$ cat config.mk
export PLATFORM = asap7
export DESIGN_NAME = mdc_kernel_adapter_ctrl
export DESIGN_NICKNAME = d
export VERILOG_FILES = /design/src/rtl/mdc_kernel_adapter_ctrl.sv
export SDC_FILE = /design/constraint.sdc
export NUM_CORES = 1
export LEC_CHECK = 0
export BUFFER_PORTS_ARGS = -buffer_cell BUFx2_ASAP7_75t_R
export CORE_MARGIN = 1
export CORE_UTILIZATION = 45
export CORNER = WC
export DETAILED_ROUTE_END_ITERATION = 8
export PLACE_DENSITY = 0.72
export SKIP_CTS_REPAIR_TIMING = 1
export SYNTH_ARGS = -nofsm -noshare
export SYNTH_HDL_FRONTEND = slang
export SYNTH_SLANG_ARGS = --single-unit
export TNS_END_PERCENT = 50
$ cat constraint.sdc
# times in ps, capacitances in fF
create_clock -name clk_i -period 1070 [get_ports clk_i]
set_input_delay 0 -clock clk_i [delete_from_list [all_inputs] [get_ports clk_i]]
set_output_delay 0 -clock clk_i [all_outputs]
set_load 1 [all_outputs]
$ cat src/rtl/mdc_kernel_adapter_ctrl.sv
// mdc_kernel_adapter_ctrl
// Flag and sequencing unit between the HWPE engine FSM and an accelerated
// MDC/HLS kernel. It snoops the sink/source stream handshakes, counts them
// against per-job programmed transfer counts, and produces the engine's
// ready / done / end / idle / busy flags.
//
// Ports:
//   clk_i, rst_i       clock, synchronous active-high reset
//   start_i            job start pulse (latches maxes, clears counters)
//   in_valid_i/ready_i snooped sink channel handshake, N_IN wide
//   out_valid_i/ready_i snooped source channel handshake, N_OUT wide
//   in_max_i/out_max_i transfers expected per channel, CNT_W bits each
//   ready_o            all sink channels reached their count (RUN/FIN only)
//   done_o             one-cycle pulse per source handshake seen in RUN
//   end_o              high for the single FIN cycle
//   idle_o / busy_o    state is IDLE / RUN
//   in_cnt_o/out_cnt_o live per-channel counters
//   err_o              sticky surplus-handshake flag
//
// Optional feature: define MDC_KERNEL_ADAPTER_OVF_ERR_EN to build the
// surplus-handshake detector driving err_o; otherwise err_o is tied 0.
module mdc_kernel_adapter_ctrl #(
  parameter int N_IN  = 3,
  parameter int N_OUT = 1,
  parameter int CNT_W = 16
) (
  input  logic                   clk_i,
  input  logic                   rst_i,
  input  logic                   start_i,
  input  logic [N_IN-1:0]        in_valid_i,
  input  logic [N_IN-1:0]        in_ready_i,
  input  logic [N_OUT-1:0]       out_valid_i,
  input  logic [N_OUT-1:0]       out_ready_i,
  input  logic [N_IN*CNT_W-1:0]  in_max_i,
  input  logic [N_OUT*CNT_W-1:0] out_max_i,
  output logic                   ready_o,
  output logic [N_OUT-1:0]       done_o,
  output logic                   end_o,
  output logic                   idle_o,
  output logic                   busy_o,
  output logic [N_IN*CNT_W-1:0]  in_cnt_o,
  output logic [N_OUT*CNT_W-1:0] out_cnt_o,
  output logic                   err_o
);

  typedef enum logic [1:0] {
    ST_IDLE = 2'd0,
    ST_RUN  = 2'd1,
    ST_FIN  = 2'd2
  } state_t;

  localparam logic [CNT_W-1:0] CNT_ONE = CNT_W'(1'b1);

  state_t                   state_r;
  state_t                   state_nxt_s;
  logic [N_IN*CNT_W-1:0]    in_max_r;
  logic [N_IN*CNT_W-1:0]    in_max_nxt_s;
  logic [N_IN*CNT_W-1:0]    in_cnt_r;
  logic [N_IN*CNT_W-1:0]    in_cnt_nxt_s;
  logic [N_OUT*CNT_W-1:0]   out_max_r;
  logic [N_OUT*CNT_W-1:0]   out_max_nxt_s;
  logic [N_OUT*CNT_W-1:0]   out_cnt_r;
  logic [N_OUT*CNT_W-1:0]   out_cnt_nxt_s;
  logic [N_IN-1:0]          in_hs_s;
  logic [N_OUT-1:0]         out_hs_s;
  logic                     in_full_s;
  logic                     out_full_s;

  assign in_cnt_o  = in_cnt_r;
  assign out_cnt_o = out_cnt_r;

  // Handshake detection and next shadow-max / counter values.
  always_comb begin
    in_hs_s       = in_valid_i & in_ready_i;
    out_hs_s      = out_valid_i & out_ready_i;
    in_max_nxt_s  = in_max_r;
    out_max_nxt_s = out_max_r;
    in_cnt_nxt_s  = in_cnt_r;
    out_cnt_nxt_s = out_cnt_r;
    if (start_i) begin
      // start dominates: a coincident handshake is dropped
      in_max_nxt_s  = in_max_i;
      out_max_nxt_s = out_max_i;
      in_cnt_nxt_s  = '0;
      out_cnt_nxt_s = '0;
    end else begin
      case (state_r)
        ST_RUN: begin
          // counting stops at max, so a disabled (max 0) channel never moves
          for (int k = 0; k < N_IN; k++) begin
            if (in_hs_s[k] && (in_cnt_r[k*CNT_W +: CNT_W] < in_max_r[k*CNT_W +: CNT_W])) begin
              in_cnt_nxt_s[k*CNT_W +: CNT_W] = in_cnt_r[k*CNT_W +: CNT_W] + CNT_ONE;
            end else begin
              in_cnt_nxt_s[k*CNT_W +: CNT_W] = in_cnt_r[k*CNT_W +: CNT_W];
            end
          end
          for (int j = 0; j < N_OUT; j++) begin
            if (out_hs_s[j] && (out_cnt_r[j*CNT_W +: CNT_W] < out_max_r[j*CNT_W +: CNT_W])) begin
              out_cnt_nxt_s[j*CNT_W +: CNT_W] = out_cnt_r[j*CNT_W +: CNT_W] + CNT_ONE;
            end else begin
              out_cnt_nxt_s[j*CNT_W +: CNT_W] = out_cnt_r[j*CNT_W +: CNT_W];
            end
          end
        end
        ST_IDLE: in_cnt_nxt_s = in_cnt_r;
        ST_FIN:  in_cnt_nxt_s = in_cnt_r;
        default: in_cnt_nxt_s = in_cnt_r;
      endcase
    end
  end

  // Completion flags evaluated on the post-edge counters so flags land one
  // cycle after the completing handshake.
  always_comb begin
    in_full_s  = 1'b1;
    out_full_s = 1'b1;
    for (int k = 0; k < N_IN; k++) begin
      in_full_s = in_full_s & (in_cnt_nxt_s[k*CNT_W +: CNT_W] == in_max_nxt_s[k*CNT_W +: CNT_W]);
    end
    for (int j = 0; j < N_OUT; j++) begin
      out_full_s = out_full_s & (out_cnt_nxt_s[j*CNT_W +: CNT_W] == out_max_nxt_s[j*CNT_W +: CNT_W]);
    end
  end

  // Job state transitions.
  always_comb begin
    if (start_i) begin
      state_nxt_s = ST_RUN;
    end else begin
      case (state_r)
        ST_IDLE: state_nxt_s = ST_IDLE;
        ST_RUN:  state_nxt_s = out_full_s ? ST_FIN : ST_RUN;
        ST_FIN:  state_nxt_s = ST_IDLE;
        default: state_nxt_s = ST_IDLE;
      endcase
    end
  end

  // State, shadow maxes, counters and registered flags.
  always_ff @(posedge clk_i) begin
    if (rst_i) begin
      state_r   <= ST_IDLE;
      in_max_r  <= '0;
      out_max_r <= '0;
      in_cnt_r  <= '0;
      out_cnt_r <= '0;
      ready_o   <= 1'b0;
      done_o    <= '0;
      end_o     <= 1'b0;
      idle_o    <= 1'b1;
      busy_o    <= 1'b0;
    end else begin
      state_r   <= state_nxt_s;
      in_max_r  <= in_max_nxt_s;
      out_max_r <= out_max_nxt_s;
      in_cnt_r  <= in_cnt_nxt_s;
      out_cnt_r <= out_cnt_nxt_s;
      ready_o   <= (state_nxt_s != ST_IDLE) & in_full_s;
      done_o    <= (!start_i && (state_r == ST_RUN)) ? out_hs_s : '0;
      end_o     <= (state_nxt_s == ST_FIN);
      idle_o    <= (state_nxt_s == ST_IDLE);
      busy_o    <= (state_nxt_s == ST_RUN);
    end
  end

`ifdef MDC_KERNEL_ADAPTER_OVF_ERR_EN
  logic ovf_s;
  logic err_r;

  // Surplus handshake: a RUN-state handshake on a channel already at its max.
  always_comb begin
    ovf_s = 1'b0;
    for (int k = 0; k < N_IN; k++) begin
      ovf_s = ovf_s | (in_hs_s[k] & (in_cnt_r[k*CNT_W +: CNT_W] >= in_max_r[k*CNT_W +: CNT_W]));
    end
    for (int j = 0; j < N_OUT; j++) begin
      ovf_s = ovf_s | (out_hs_s[j] & (out_cnt_r[j*CNT_W +: CNT_W] >= out_max_r[j*CNT_W +: CNT_W]));
    end
    ovf_s = ovf_s & (state_r == ST_RUN);
  end

  // Sticky error flag, cleared only by reset or a new job.
  always_ff @(posedge clk_i) begin
    if (rst_i) begin
      err_r <= 1'b0;
    end else if (start_i) begin
      err_r <= 1'b0;
    end else begin
      err_r <= err_r | ovf_s;
    end
  end

  assign err_o = err_r;
`else
  assign err_o = 1'b0;
`endif

endmodule

==> flow_metrics.tcl, run 1 <==
set metrics [dict create \
    status "finished, final reports clean" \
    worstPathRequired_ps 1172 \
    crit-reg2reg-launch "in_cnt_o[39]" \
    fin_skew_ps 9.62 \
    crit_path_end "ready_o" \
    synth_top_area_cell "DFFHQNx1" \
    place_hpwl_um 2770 \
    cts_tree "built" \
    synthCells 1183 \
    synth_top_cell_area_share_pct 26.8 \
    reg2reg_slack_ps 280 \
    grt_overflow_total 0 \
    synth_commonest_cells "DFFHQNx1 (133), INVx1 (104), NAND2x1 (94)" \
    wl_m2_um 1330 \
    dieArea_sq_um 397 \
    synth_area_leaders "DFFHQNx1 (27%), XNOR2x2 (8.4%), NAND2x1 (5.7%)" \
    ys_async_sr_fraction_pct 0 \
    die_w_um 19.9 \
    grt_pass1_vias 10072 \
    synth_area_sq_um 145 \
    syn_avg_cell_area_sq_um 0.122 \
    synth_cell_type_count 47 \
    hold_depth 7 \
    worst_path_most_repeated_cell "OA211x2" \
    ant_nets 0 \
    m4_length_um 458 \
    route.final.wire_length_um 3800 \
    globalRouteTotalUtil_pct 10.9 \
    fillers 1666 \
    power_density_nw_per_um2 1860 \
    via_per_inst 7.63 \
    clk_latency_ps 127 \
    syn_to_final_growth_pct 20.0 \
    r2r-end "ready_o" \
    critPathMaxFanout 11 \
    setup_tns_ps 0 \
    finalSetupViolCount 0 \
    synth_ff_type "DFFHQNx1" \
    cp_data_arrival_time_ps 892 \
    grt_max_degree 62 \
    total_power_mw 0.323 \
    cts_root_buf "BUFx4" \
    io-pin-count 145 \
    yosysSeqAreaShare_pct 26.8 \
    leakagePower_nw 2220 \
    layout-drive-gt1-share_pct 50.8 \
    cp_slowest_cell "DFFHQNx1" \
    post_dp_cell_area_sq_um 152 \
    numCtsBuffers 17 \
    period_share_pct 73.8 \
    antenna_cells 0 \
    critPathCaptureType "flip-flop" \
    cp-start-kind "flip-flop" \
    worst_pin_slew_ps 220 \
    hold_path_class "in -> reg" \
    multiInputGateArea_sq_um 93.5 \
    start_util_pct 45.4 \
    first_pass_iters 4 \
    avgRoutedWirePerCell_um 2.36 \
    fmax_mhz 1270 \
    cp-startpoint "in_cnt_o[39]" \
    dr_total_vias 12296 \
    synth_nets 1258 \
    m3_length_um 1890 \
    worstRegToRegCells 11 \
    period_minus_slack_ps 790 \
    rsz0062_at_grt "no" \
    cap_violations 0 \
    cts.sinks 133 \
    slew_viol_final 0 \
    die_h_um 19.9 \
    synth_seq_cells 133 \
    clockBufferDepth 2 \
    yosysWarnings 1 \
    regArea_sq_um 38.8 \
    maxSlewHeadroom_pct 31.3 \
    critPathMaxStageDelay_ps 107 \
    numPortBuffers 143 \
    core_region_area_sq_um 319 \
    gp_congestion 0.600 \
    peakVddDrop_mv 0.941 \
    critPathKind "reg -> reg" \
    grt_pass1_wl_um 5380 \
    fin_area_sq_um 174 \
    hold_viol 0 \
    nets 1541 \
    h-tree-depth 4 \
    synth_most_common_cell "DFFHQNx1" \
    clk_pin_slew_ps 26 \
    fp-row-count 66 \
    drt-initial-drc-count 315 \
    crit_chain "XNOR2x2 > OA211x2 > OA211x2 > AO221x1 > AOI211x1 > AND4x1 > OA21x2 > OA211x2 > OA211x2 > AND4x1 > AND4x2" \
    drcViolationCount 0 \
]
-- cell families after synthesis --
family                     synth area share (%)
and+or+nand+nor                            28.6
DFF                                        26.8
AOI/OAI and AO/OA                          25.1
other                                    0.0302
buffers and inverters                      8.54
adders and majority gates                 0.181
xor gates and xnor gates                   10.7
-- cells in the final DEF (no fill, tap or decap), types with 3 or more instances in the layout --
master	n
AOI221x1	4
AND5x1	9
INVx3	4
OA222x2	4
AO22x1	22
BUFx2	361
OAI21x1	8
NAND3x1	4
OR3x1	46
OA21x2	54
AOI22x1	8
INVx1	102
NOR3x1	11
INVx5	3
AND2x2	69
XNOR2x2	76
NAND2x1	94
DFFHQNx1	133
XNOR2x1	6
AND4x1	18
AOI211x1	10
OR5x1	13
OA22x2	5
NOR2x1	71
OR2x2	35
AO31x2	3
BUFx10	18
OA211x2	68
AO32x1	6
INVx2	8
AO221x1	6
AO21x1	74
AOI21x1	12
AO211x2	10
BUFx24	3
AND3x1	34
XOR2x2	13
OR4x1	32
-- through the flow --
step                hold WS [ps]  worst slack [ps]  cells  util (%)
global route                1.70               258   1611      54.5
global placement            34.4               297   1366      47.8
CTS                        -99.6               291   1398      49.6
floorplan                   3.29               353   1183         -
finish                      4.91               280   1611      54.5
detailed placement          34.3               290   1366      47.8
-- area by class of cell --
class / instances / share of cell area (%)
Multi-Input combinational cell: 840 / 53.9
Sequential cell: 133 / 22.3
Timing Repair Buffer: 362 / 15.3
Clock buffer: 25 / 3.08
Inverter: 111 / 2.89
Tap cell: 132 / 2.22
Clock inverter: 7 / 0.344
Tie cell: 1 / 0.0252
-- sequential cells by signal, summed over array words and instances, names as in the netlist --
name	count
end_o	1
ready_o	1
in_cnt_o	48
state_r	1
in_max_r	48
idle_o	1
done_o	1
out_max_r	16
out_cnt_o	16
-- how the worst min path moves through the flow --
stage | startpoint | end | slack, ps
2_1_floorplan | out_valid_i | done_o | 3
3_3_place_gp | out_valid_i | done_o | 34
3_5_place_dp | out_valid_i | done_o | 34
4_1_cts | out_valid_i | done_o | -100
5_1_grt | in_max_i[28] | in_max_r[28] | 2
6_report | out_max_i[5] | out_max_r[5] | 5
-- power by group --
| group | internal [mW] | switching [mW] |
|---|---|---|
| Sequential | 0.120 | 0.00539 |
| Combinational | 0.0333 | 0.0271 |
| Clock | 0.0849 | 0.0505 |
| Total | 0.238 | 0.0830 |
-- routing by layer --
metal	GRT usage [%]	share of wire (%)	vias up
M4	2.90	12	127
M1	-	-	4663
M3	22.2	50	877
M6	0	0	0
M2	25.1	35	6627
M5	2.75	3.3	2
M7	0	0	-
-- worst max-delay path: cells and delay by family (launching register included) --
kind / cells / cell delay [ps]
DFF: 1 / 107
and+or+nand+nor: 3 / 187
xor gates and xnor gates: 1 / 67
AOI/OAI and AO/OA: 7 / 402
No activity file was read; power rests on OpenSTA's default activity.
==> run 2: changes to the inputs <==
ABC_AREA = 1   (was not set)
PLACE_DENSITY = 0.74   (was 0.72)
clock period = 670 ps   (was 1070 ps; I/O delays follow)
==> run 2 against run 1 <==
First-iteration DRC count down 49%; final area up 16%; critical path type unchanged; via count up 5.4%; combinational power grew 93%; register-to-register slack got worse by 260 ps; largest power group is now sequential cells; wire length fell by 2.9%; critical endpoint unchanged; core utilization increased by 1.3 points; count of clock-buffer cells in the layout grew 2.
==> flow_metrics.tcl, run 2 <==
set metrics [dict create \
    status "finished, final reports clean" \
    final_cells 1991 \
    cp_slowest_cell "DFFHQNx1" \
    synth_commonest_cells "NOR2x1 (255), NAND2x1 (201), INVx1 (151)" \
    syn_avg_cell_area_sq_um 0.114 \
    numPortBuffers 143 \
    fin_area_sq_um 201 \
    dr_total_vias 12959 \
    h-tree-depth 4 \
    antenna_cells 0 \
    yosysWarnings 1 \
    drcViolationCount 0 \
    synth_top_area_cell "DFFHQNx1" \
    cp_data_arrival_time_ps 767 \
    critPathKind "reg -> reg" \
    cts.sinks 133 \
    synthCells 1444 \
    hold_path_class "in -> reg" \
    fin_ws_ps 18.4 \
    pre_cts_slack_ps 17.9 \
    dp_cells 1704 \
    numCtsBuffers 17 \
    worstRegToRegCells 17 \
    place_hpwl_um 2800 \
    fin_skew_ps 8.25 \
    peakVddDrop_mv 1.48 \
    post_dp_cell_area_sq_um 177 \
    hold_slack_ps 3.55 \
    grt_max_degree 53 \
    die_w_um 21.1 \
    route.final.wire_length_um 3690 \
    nets 1913 \
    synth_area_sq_um 164 \
    worst_path_most_repeated_cell "NOR2x1" \
    critPathMaxStageDelay_ps 103 \
    critPathMaxFanout 6 \
    cp.buffers_inverters 1 \
    synth_most_common_cell "NOR2x1" \
    cap_violations 0 \
    synth_cell_type_count 39 \
    final_common_cell "BUFx2" \
    globalRouteTotalUtil_pct 9.48 \
    die_h_um 21.1 \
    synth_ff_type "DFFHQNx1" \
    avgRoutedWirePerCell_um 1.85 \
    period_minus_slack_ps 652 \
    gp_congestion 0.558 \
    power_density_nw_per_um2 2560 \
    crit_family "simple AND/OR/NAND/NOR gates" \
    drt-initial-drc-count 162 \
    hold_depth 6 \
    crit_chain "XNOR2x1 > AND2x2 > NAND2x1 > NOR2x1 > NOR2x1 > OAI21x1 > BUFx2 > NOR2x1 > NOR2x1 > AOI21x1 > AOI21x1 > NAND2x1 > NOR2x1 > NAND2x1 > NOR2x1 > NAND3x1 > NOR2x2" \
    ant_nets 0 \
    critPathCaptureType "flip-flop" \
    worstPathRequired_ps 786 \
    slew_viol_final 0 \
    first_pass_iters 5 \
    worst_pin_slew_ps 277 \
    ys_async_sr_fraction_pct 0 \
    yosysSeqAreaShare_pct 23.6 \
    finalSetupViolCount 0 \
    hold_viol 0 \
    dieArea_sq_um 446 \
    io-pin-count 145 \
    cts_tree "built" \
    syn_to_final_growth_pct 22.5 \
    grt_pass1_vias 11064 \
    grt_overflow_total 0 \
    period_share_pct 97.3 \
    leakagePower_nw 2540 \
    clockBufferDepth 2 \
    fmax_mhz 1530 \
    synth_seq_cells 133 \
    cts_root_buf "BUFx4" \
    cp-start-kind "flip-flop" \
    cp.depth 17 \
    total_power_mw 0.516 \
    synth_nets 1519 \
    clk_latency_ps 125 \
    grt_pass1_wl_um 5470 \
    core_region_area_sq_um 360 \
    final_cell_mix "BUFx2 (427), NOR2x1 (255), NAND2x1 (201)" \
    setup_tns_ps 0 \
    fin_util_pct 55.8 \
    start_util_pct 45.6 \
    clk_pin_slew_ps 23 \
    via_per_inst 6.51 \
    layout-drive-gt1-share_pct 38.4 \
    synth_area_leaders "DFFHQNx1 (24%), NOR2x1 (14%), NAND2x1 (11%)" \
    maxSlewHeadroom_pct 13.4 \
    synth_top_cell_area_share_pct 23.6 \
    fp-row-count 70 \
]
run 2: cell types whose count changed after synthesis, sizes merged, moves of 43 or more:
cell,delta
AOI21,+83
OA211,-68
OAI21,+94
NAND2,+113
NOR2,+193
NAND3,+43
INV,+91
run 2: final cells by class:
| type | instances | area, sq um |
|---|---|---|
| Inverter | 202 | 9.74 |
| Clock buffer | 27 | 4.99 |
| Fill cell | 1868 | 159 |
| Sequential cell | 133 | 38.8 |
| Tie cell | 1 | 0.0437 |
| Timing Repair Buffer | 439 | 32.7 |
| Tap cell | 140 | 4.08 |
| Clock inverter | 5 | 0.365 |
| Multi-Input combinational cell | 1044 | 110 |
run 2: cells by family (layout without fill, tap and decap cells):
logic type               after synthesis  count (layout)  share of synthesized area (%)
AO/OA/AOI/OAI                        308             308                           20.7
XOR/XNOR                              74              74                           7.30
adder cells (fa/ha/maj)                7               7                          0.559
buffers and inverters                266             673                           9.13
flip-flops                           133             133                           23.6
other                                  1               1                         0.0266
AND/OR/NAND/NOR                      655             655                           38.7
run 2: metal layers:
layer	wire [um]	track usage, %	vias to the layer above
M2	1340	20.6	6969
M1	-	-	5314
M4	317	2.86	95
M5	88	1.91	0
M6	0	0	0
M3	1940	20.3	581
M7	0	0	-
run 2: worst paths after layout:
check / from / end / slack (ps)
worst max-delay path: in_max_r[31] / ready_o / 18
worst min-delay path: in_max_i[37] / in_max_r[37] / 4
worst max register to register: in_max_r[31] / ready_o / 18
worst min register to register: in_max_r[16] / in_max_r[16] / 111
run 2: worst register-to-register path: stages, from the launching register on:
cell and delay [ps]:
DFFHQNx1 103, XNOR2x1 57, AND2x2 48, NAND2x1 24
NOR2x1 26, NOR2x1 24, OAI21x1 32, BUFx2 54
NOR2x1 32, NOR2x1 31, AOI21x1 35, AOI21x1 22
NAND2x1 25, NOR2x1 25, NAND2x1 26, NOR2x1 27
NAND3x1 32, NOR2x2 19
run 2: report_power, final:
group          total (mW)  switching [mW]  internal (mW)
Clock               0.196          0.0756          0.121
Sequential          0.199         0.00718          0.191
Combinational       0.120          0.0615         0.0566
